==> src/rtl/mem_stage_pkg.sv <==
// rtl/mem_stage_pkg.sv - MEM stage FSM state and MEM/WB bubble definitions
package mem_stage_pkg;

   typedef enum logic {
      IDLE     = 1'b0,
      WAIT_ACK = 1'b1
   } mem_state_e;

   typedef struct packed {
      logic [31:0] alu_out;
      logic [31:0] read_data;
      logic        mem_to_reg;
      logic        reg_wre;
      logic [4:0]  reg_rd;
   } mem_wb_t;

   localparam mem_wb_t MEM_WB_BUBBLE = '0;

endpackage

==> src/rtl/mem_wb_reg.sv <==
// rtl/mem_wb_reg.sv - MEM/WB pipeline register, loads real data or a bubble every edge
module mem_wb_reg
   import mem_stage_pkg::*;
(
   input  logic    clk_i,
   input  logic    rst_i,
   input  logic    load_data_i,
   input  mem_wb_t data_i,
   output mem_wb_t q_o
);

   mem_wb_t wb_q;

   always_ff @(posedge clk_i) begin
      if (rst_i) begin
         wb_q <= MEM_WB_BUBBLE;
      end else if (load_data_i) begin
         wb_q <= data_i;
      end else begin
         wb_q <= MEM_WB_BUBBLE;
      end
   end

   assign q_o = wb_q;

endmodule

==> src/rtl/mem_access_stage.sv <==
// rtl/mem_access_stage.sv - pipeline MEM stage: req/ack data access, stall, timeout abort, MEM/WB
// Optional MEM_ALIGN_CHECK_EN: misaligned accesses are suppressed and flagged with MEM_Misalign.
module mem_access_stage
   import mem_stage_pkg::*;
#(
   parameter int ACK_TIMEOUT = 8
) (
   input  logic        CLK,
   input  logic        RST,
   input  logic        EX_MEM_Read_Con,
   input  logic        EX_MEM_Write_Con,
   input  logic [31:0] EX_MEM_ALUOut,
   input  logic [31:0] EX_MEM_WriteData,
   input  logic        EX_MEM_MEMtoReg,
   input  logic        EX_MEM_RegWre,
   input  logic [4:0]  EX_MEM_Reg_RD,
   output logic        DMem_Req,
   output logic        DMem_We,
   output logic [31:0] DMem_Addr,
   output logic [31:0] DMem_WData,
   input  logic [31:0] DMem_RData,
   input  logic        DMem_Ack,
   output logic        MEM_Stall,
   output logic [31:0] MEM_WB_ALUOut,
   output logic [31:0] MEM_WB_ReadData,
   output logic        MEM_WB_MEMtoReg,
   output logic        MEM_WB_RegWre,
   output logic [4:0]  MEM_WB_Reg_RD,
   output logic        MEM_BusErr,
   output logic        MEM_Misalign
);

   localparam int CW = $clog2(ACK_TIMEOUT + 1);

   mem_state_e    state_q, state_d;
   logic [CW-1:0] cnt_q, cnt_d;
   logic          access, is_load, misaligned;
   logic          req, abort, load_data;
   logic          bus_err_q;
   mem_wb_t       wb_d, wb_q;

   assign access  = EX_MEM_Read_Con | EX_MEM_Write_Con;
   assign is_load = EX_MEM_Read_Con & ~EX_MEM_Write_Con;

`ifdef MEM_ALIGN_CHECK_EN
   logic misalign_q;

   assign misaligned = access & (EX_MEM_ALUOut[1:0] != 2'b00);
   assign DMem_Addr  = EX_MEM_ALUOut;

   always_ff @(posedge CLK) begin
      if (RST) begin
         misalign_q <= 1'b0;
      end else begin
         misalign_q <= (state_q == IDLE) & misaligned;
      end
   end

   assign MEM_Misalign = misalign_q;
`else
   assign misaligned   = 1'b0;
   assign DMem_Addr    = {EX_MEM_ALUOut[31:2], 2'b00};
   assign MEM_Misalign = 1'b0;
`endif

   always_ff @(posedge CLK) begin
      if (RST) begin
         state_q   <= IDLE;
         cnt_q     <= '0;
         bus_err_q <= 1'b0;
      end else begin
         state_q   <= state_d;
         cnt_q     <= cnt_d;
         bus_err_q <= abort;
      end
   end

   // cnt_q holds the count of the current WAIT_ACK cycle; the issue cycle is count 1.
   always_comb begin
      state_d = state_q;
      cnt_d   = '0;
      case (state_q)
         IDLE: begin
            if (access & ~misaligned & ~DMem_Ack) begin
               state_d = WAIT_ACK;
               cnt_d   = CW'(2);
            end
         end
         WAIT_ACK: begin
            if (DMem_Ack || (cnt_q == CW'(ACK_TIMEOUT))) begin
               state_d = IDLE;
            end else begin
               cnt_d = cnt_q + 1'b1;
            end
         end
         default: state_d = IDLE;
      endcase
   end

   always_comb begin
      req       = 1'b0;
      abort     = 1'b0;
      load_data = 1'b0;
      case (state_q)
         IDLE: begin
            req       = access & ~misaligned;
            load_data = ~access | (access & ~misaligned & DMem_Ack);
         end
         WAIT_ACK: begin
            req       = 1'b1;
            abort     = ~DMem_Ack & (cnt_q == CW'(ACK_TIMEOUT));
            load_data = DMem_Ack;
         end
         default: ;
      endcase
      if (RST) begin
         req = 1'b0;
      end
   end

   assign DMem_Req   = req;
   assign DMem_We    = EX_MEM_Write_Con;
   assign DMem_WData = EX_MEM_WriteData;
   assign MEM_Stall  = req & ~DMem_Ack & ~abort;
   assign MEM_BusErr = bus_err_q;

   assign wb_d.alu_out    = EX_MEM_ALUOut;
   assign wb_d.read_data  = (is_load & DMem_Ack) ? DMem_RData : 32'h0;
   assign wb_d.mem_to_reg = EX_MEM_MEMtoReg;
   assign wb_d.reg_wre    = EX_MEM_RegWre;
   assign wb_d.reg_rd     = EX_MEM_Reg_RD;

   mem_wb_reg u_mem_wb_reg (
      .clk_i       (CLK),
      .rst_i       (RST),
      .load_data_i (load_data),
      .data_i      (wb_d),
      .q_o         (wb_q)
   );

   assign MEM_WB_ALUOut   = wb_q.alu_out;
   assign MEM_WB_ReadData = wb_q.read_data;
   assign MEM_WB_MEMtoReg = wb_q.mem_to_reg;
   assign MEM_WB_RegWre   = wb_q.reg_wre;
   assign MEM_WB_Reg_RD   = wb_q.reg_rd;

endmodule

==> config.mk <==
export PLATFORM = ihp-sg13g2
export DESIGN_NAME = mem_access_stage
export DESIGN_NICKNAME = d
export VERILOG_FILES = /design/src/rtl/mem_stage_pkg.sv /design/src/rtl/mem_wb_reg.sv /design/src/rtl/mem_access_stage.sv
export SDC_FILE = /design/constraint.sdc
export NUM_CORES = 1
export LEC_CHECK = 0
export BUFFER_PORTS_ARGS = -buffer_cell sg13g2_buf_1
export CAP_MARGIN = 25
export CORE_UTILIZATION = 42
export CTS_BUF_LIST = sg13g2_buf_4
export DETAILED_ROUTE_END_ITERATION = 10
export GPL_ROUTABILITY_DRIVEN = 0
export PLACE_DENSITY = 0.83
export SYNTH_ARGS = -nofsm -noshare
export SYNTH_HDL_FRONTEND = slang
export SYNTH_SLANG_ARGS = --single-unit
==> constraint.sdc <==
create_clock -name CLK -period 1 [get_ports CLK]
set_input_delay 0.15 -clock CLK [delete_from_list [all_inputs] [get_ports CLK]]
set_output_delay 0.15 -clock CLK [all_outputs]
set_load 0.005 [all_outputs]
==> results.json, run 1 <==
{
  "initial_core_util_pct": 43.1,
  "hold_depth": 2,
  "viasPerCell": 4.37,
  "hold_path_class": "in2reg",
  "fillers": 571,
  "crit_arrival_ns": 0.85,
  "coreArea_um2": 12300,
  "grt_pass1_wl_um": 18100,
  "grt_antenna_before_repair": 0,
  "critPathLaunchType": "flop",
  "ys_seq_area_share_pct": 71.5,
  "syn_area_per_cell_um2": 21.2,
  "die_h_um": 147,
  "cp-end-kind": "output port",
  "fin_tns_setup_ns": 0,
  "dp_hpwl_um": 9770,
  "cts_tree": "done",
  "syn2layout_area_growth_pct": 50.2,
  "ys_ff_latch": 77,
  "drc": 0,
  "path_max_fanout": 2,
  "drt_wl_total_um": 13000,
  "hold_slack_ns": 0.0254,
  "groute.usage.overall_pct": 7.84,
  "yosys_warnings": 1,
  "timing.fmax_mhz": 1000,
  "crit_type": "reg2out",
  "numCtsBuffers": 17,
  "netlist_area_um2": 5280,
  "first_iter_violations": 87,
  "port_buffers": 180,
  "yosysUniqueCellTypes": 20,
  "cp.required_ns": 0.85,
  "wl_per_cell_um": 24.6,
  "grt_overflow": 0,
  "finalCritPeriodShare_pct": 99.6,
  "die_width_um": 147,
  "slew_headroom_pct": 93.2,
  "cts.sinks": 77,
  "clk_latency_ns": 0.28,
  "route.metal4.wl_um": 358,
  "grt_max_degree": 17,
  "netlist_instances": 249,
  "clkTransAtPathRegs_ns": 0.04,
  "clock_skew_ns": 0.00388,
  "cts-root-buf": "buf_4",
  "drv_cap": 0,
  "clockBufferDepth": 2,
  "final-setup-viol-count": 0,
  "h-tree-depth": 4,
  "p_leak_nw": 329,
  "slew_viol_final": 0,
  "reg2reg_depth": 5,
  "tightestPinTransition_ns": 0.170,
  "rsz0062_at_grt": "yes",
  "antenna_cells": 0,
  "tap_cells": 0,
  "status": "finished, violations left",
  "timing.final.hold_violations": 0,
  "dr.pass1.iters": 4,
  "num_vias": 2313,
  "grt_pass1_vias": 2309,
  "final_layout_size_suffix_gt1_share_pct": 6.81,
  "dieArea_um2": 21600,
  "nNetsFinal": 636,
  "wl_metal2_um": 7640,
  "drv_fanout": 1,
  "violations": "fanout limit",
  "min_period_ns": 0.996,
  "route.metal3.wl_um": 5000,
  "power.density_nw_per_um2": 760,
  "drtAntennaViolNets": 0,
  "boundaryPins": 248,
  "p_total_w": 0.00603,
  "rows": 29,
  "worst_ir_drop_vdd_mv": 8.77
}
[worst max-delay path, cell delays in order, from the launching register on]
cell,delay [ns]
dfrbpq_2,0.19
or2_1,0.13
nor3_2,0.10
a21oi_2,0.07
buf_2,0.08
[power by group]
part / switching (W) / total (W) / internal [W]
sequential: 0.0000173 / 0.00429 / 0.00427
clock: 0.000661 / 0.00129 / 0.000627
combinational: 0.000190 / 0.000450 / 0.000259
total: 0.000868 / 0.00603 / 0.00516
[path summary, 6_finish.rpt]
check	from	endpoint	slack, ns
worst max-delay path	cnt_q[0]$_SDFF_PP0_	MEM_Stall	0.004
worst min-delay path	EX_MEM_ALUOut[22]	u_mem_wb_reg.q_o[61]$_SDFF_PP0_	0.03
worst max register to register	state_q$_SDFF_PP0_	u_mem_wb_reg.q_o[63]$_SDFF_PP0_	0.05
worst min register to register	cnt_q[3]$_SDFF_PP0_	cnt_q[3]$_SDFF_PP0_	0.31
[cells in the final DEF (no fill, tap or decap)]
| cell | instances |
|---|---|
| buf_1 | 193 |
| tiehi | 77 |
| dfrbpq_1 | 74 |
| and2_1 | 71 |
| dlygate4sd3_1 | 51 |
| buf_4 | 17 |
| inv_1 | 7 |
| buf_2 | 6 |
| buf_8 | 5 |
| a21oi_1 | 4 |
| nand2_1 | 3 |
| tielo | 3 |
| dfrbpq_2 | 3 |
| nor2_1 | 2 |
| a21oi_2 | 2 |
| nor3_1 | 2 |
| nor4_1 | 2 |
| or3_1 | 1 |
| nor2b_1 | 1 |
| or2_1 | 1 |
| nor3_2 | 1 |
| nand2_2 | 1 |
| nor4_2 | 1 |
| xnor2_1 | 1 |
[metrics by stage]
step / utilization, % / setup slack (ns) / instance area, um2 / std cells
final: 64.7 / 0.00397 / 7930 / 529
after global routing: 64.7 / -0.0812 / 7930 / 529
after CTS: 61.2 / -0.0453 / 7500 / 503
after detailed placement: 54.9 / 0.000342 / 6730 / 448
after global placement: 54.9 / 0.0423 / 6730 / 448
after floorplan: - / 0.175 / 5840 / 327
[cells by family after synthesis]
kind of cell	synth area share, %
buf+inv	11.9
xor+xnor	0.275
other cells	0.275
simple gates	15.0
flops	71.5
compound gates	1.13
[state kept, by name, summed over array words and instances (netlist names)]
name and flops:
cnt_q 4, state_q 1, MEM_BusErr 1, u_mem_wb_reg.q_o 71
[synthesized netlist by cell type, drive strengths merged]
library cell	number	share of area, %
or2	1	0.17
nor2b	1	0.17
or3	1	0.24
nor4	3	0.83
inv	4	0.41
nor3	3	0.52
xnor2	1	0.28
buf	73	11
dfrbpq	77	71
nor2	2	0.28
and2	71	12
nand2	4	0.55
tiehi	1	0.14
tielo	1	0.14
a21oi	6	1.1
[metal layers]
layer	global-route usage, %	part of all wire (%)	vias to the layer above
Metal5	0	0.054	-
Metal4	0.383	2.8	2
Metal3	10.8	38	58
Metal2	21.6	59	1009
Metal1	-	-	1244
[layout make-up]
| type | instances | area [um2] | share of cell area, % |
|---|---|---|---|
| sequential | 77 | 3780 | 47.6 |
| timing repair buffer | 255 | 2410 | 30.3 |
| multi-input combinational | 93 | 880 | 11.1 |
| tie | 80 | 581 | 7.32 |
| clock buffer | 17 | 247 | 3.11 |
| inverter | 4 | 21.8 | 0.275 |
| clock inverter | 3 | 16.3 | 0.206 |
[timing repair]
item / CTS / global route
hold buffers: 26 / 25
endpoints found under the setup margin: 1 / 5
hold endpoints to repair: 26 / 25
pin swaps: 4 / 2
setup buffers: 9 / 4
resized for setup: 5 / 5
Power figures use the tool's default switching activity.
==> inputs of run 2 (changes only) <==
--- a/config.mk
+++ b/config.mk
@@ -12,6 +12,7 @@
 export DETAILED_ROUTE_END_ITERATION = 10
 export GPL_ROUTABILITY_DRIVEN = 0
 export PLACE_DENSITY = 0.83
+export SETUP_SLACK_MARGIN = 0.02
 export SYNTH_ARGS = -nofsm -noshare
 export SYNTH_HDL_FRONTEND = slang
 export SYNTH_SLANG_ARGS = --single-unit
==> results.json, run 2 (synthesis results as in run 1) <==
{
  "nNetsFinal": 633,
  "fin_tns_setup_ns": -0.0241,
  "power.density_nw_per_um2": 762,
  "placed_cell_area_um2": 6730,
  "die_width_um": 147,
  "violations": "fanout limit, setup timing",
  "tap_cells": 0,
  "coreArea_um2": 12300,
  "clock_skew_ns": 0.00421,
  "dr.pass1.iters": 4,
  "p_leak_nw": 331,
  "dieArea_um2": 21600,
  "drtAntennaViolNets": 0,
  "fin_util_pct": 64.5,
  "numCtsBuffers": 17,
  "groute.usage.overall_pct": 7.83,
  "antenna_cells": 0,
  "grt_pass1_vias": 2310,
  "critPathLaunchType": "flop",
  "r2r_setup_slack_ns": 0.09,
  "first_iter_violations": 78,
  "tightestPinTransition_ns": 0.163,
  "timing.fmax_mhz": 976,
  "regArea_um2": 3780,
  "grt_max_degree": 17,
  "layout_common_cells": "buf_1, tiehi, dfrbpq_1",
  "num_vias": 2312,
  "drc": 0,
  "status": "finished, violations left",
  "cts_tree": "done",
  "clkTransAtPathRegs_ns": 0.04,
  "hold_slack_ns": 0.0254,
  "clockBufferDepth": 2,
  "final_layout_size_suffix_gt1_share_pct": 6.46,
  "cts.sinks": 77,
  "drt_wl_total_um": 13000,
  "syn2layout_area_growth_pct": 49.8,
  "rsz0062_at_grt": "yes",
  "path_max_fanout": 2,
  "fin_ws_ns": -0.0241,
  "port_buffers": 180,
  "timing.final.hold_violations": 0,
  "wl_per_cell_um": 24.7,
  "rows": 29,
  "final_common_cell": "buf_1",
  "multiInputGateArea_um2": 882,
  "grt_pass1_wl_um": 18100,
  "grt_overflow": 0,
  "crit_arrival_ns": 0.87,
  "slew_viol_final": 0,
  "clk_latency_ns": 0.28,
  "finalCritPeriodShare_pct": 102,
  "viasPerCell": 4.40,
  "grt_antenna_before_repair": 0,
  "drv_fanout": 1,
  "cts-root-buf": "buf_4",
  "stdcell_area_um2": 7910,
  "hold_path_class": "in2reg",
  "min_period_ns": 1.02,
  "dp_slack_ns": 0.000342,
  "boundaryPins": 248,
  "dp_hpwl_um": 9770,
  "initial_core_util_pct": 43.1,
  "final-setup-viol-count": 1,
  "slew_headroom_pct": 93.5,
  "drv_cap": 0,
  "cp.required_ns": 0.85,
  "worst_ir_drop_vdd_mv": 8.77,
  "die_h_um": 147,
  "h-tree-depth": 4,
  "cp-end-kind": "output port",
  "largest_reg_flops": 71,
  "crit_type": "reg2out",
  "fillers": 572
}
==> run 2: cell count changes in the layout (fill, tap and decap cells not counted) <==
cell	before	now
nand2_1	3	4
buf_1	193	192
a21oi_2	2	3
a21oi_1	4	3
nand2_2	1	0
buf_2	6	4
==> run 2: report_power, final <==
group	switching (W)	internal, W
Clock	0.000659	0.000627
Combinational	0.000191	0.000258
Sequential	0.0000167	0.00427
Total	0.000866	0.00516
==> run 2: worst paths after layout <==
check / start / to / cells after the start
setup / recovery: cnt_q[0]$_SDFF_PP0_ / MEM_Stall / 4
hold / removal: EX_MEM_ALUOut[22] / u_mem_wb_reg.q_o[61]$_SDFF_PP0_ / 2
setup reg to reg: state_q$_SDFF_PP0_ / u_mem_wb_reg.q_o[63]$_SDFF_PP0_ / 5
hold reg to reg: cnt_q[2]$_SDFF_PP0_ / MEM_BusErr$_SDFF_PP0_ / 1
==> run 2: area by class of cell <==
type | instances | area share [%]
tie | 80 | 7.34
inverter | 4 | 0.275
clock buffer | 17 | 3.12
multi-input combinational | 93 | 11.2
timing repair buffer | 252 | 30.1
clock inverter | 3 | 0.207
sequential | 77 | 47.8
==> run 2: stage by stage <==
step                      total power [W]  cells
after floorplan                   0.00451    327
after global placement            0.00464    448
after detailed placement          0.00465    448
after CTS                         0.00602    504
after global routing              0.00624    526
final                             0.00602    526
==> run 2: what timing repair did <==
action	4_1_cts	5_1_grt
pin swaps	4	3
setup buffers	10	0
hold endpoints to repair	26	25
hold buffers	26	25
endpoints found under the setup margin	2	4
resized for setup	7	2
==> run 2: worst max-delay path, cell delays in order, from the launching register on <==
cell	delay, ns
dfrbpq_2	0.19
or2_1	0.12
nor3_2	0.12
a21oi_2	0.08
buf_2	0.09
==> run 2: routing by layer <==
layer	part of all wire, %	track usage [%]	routed length (um)	vias to the layer above
Metal1	-	-	-	1237
Metal2	59	21.5	7650	1010
Metal3	39	10.8	5000	63
Metal4	2.5	0.383	322	2
Metal5	0.054	0	7	-
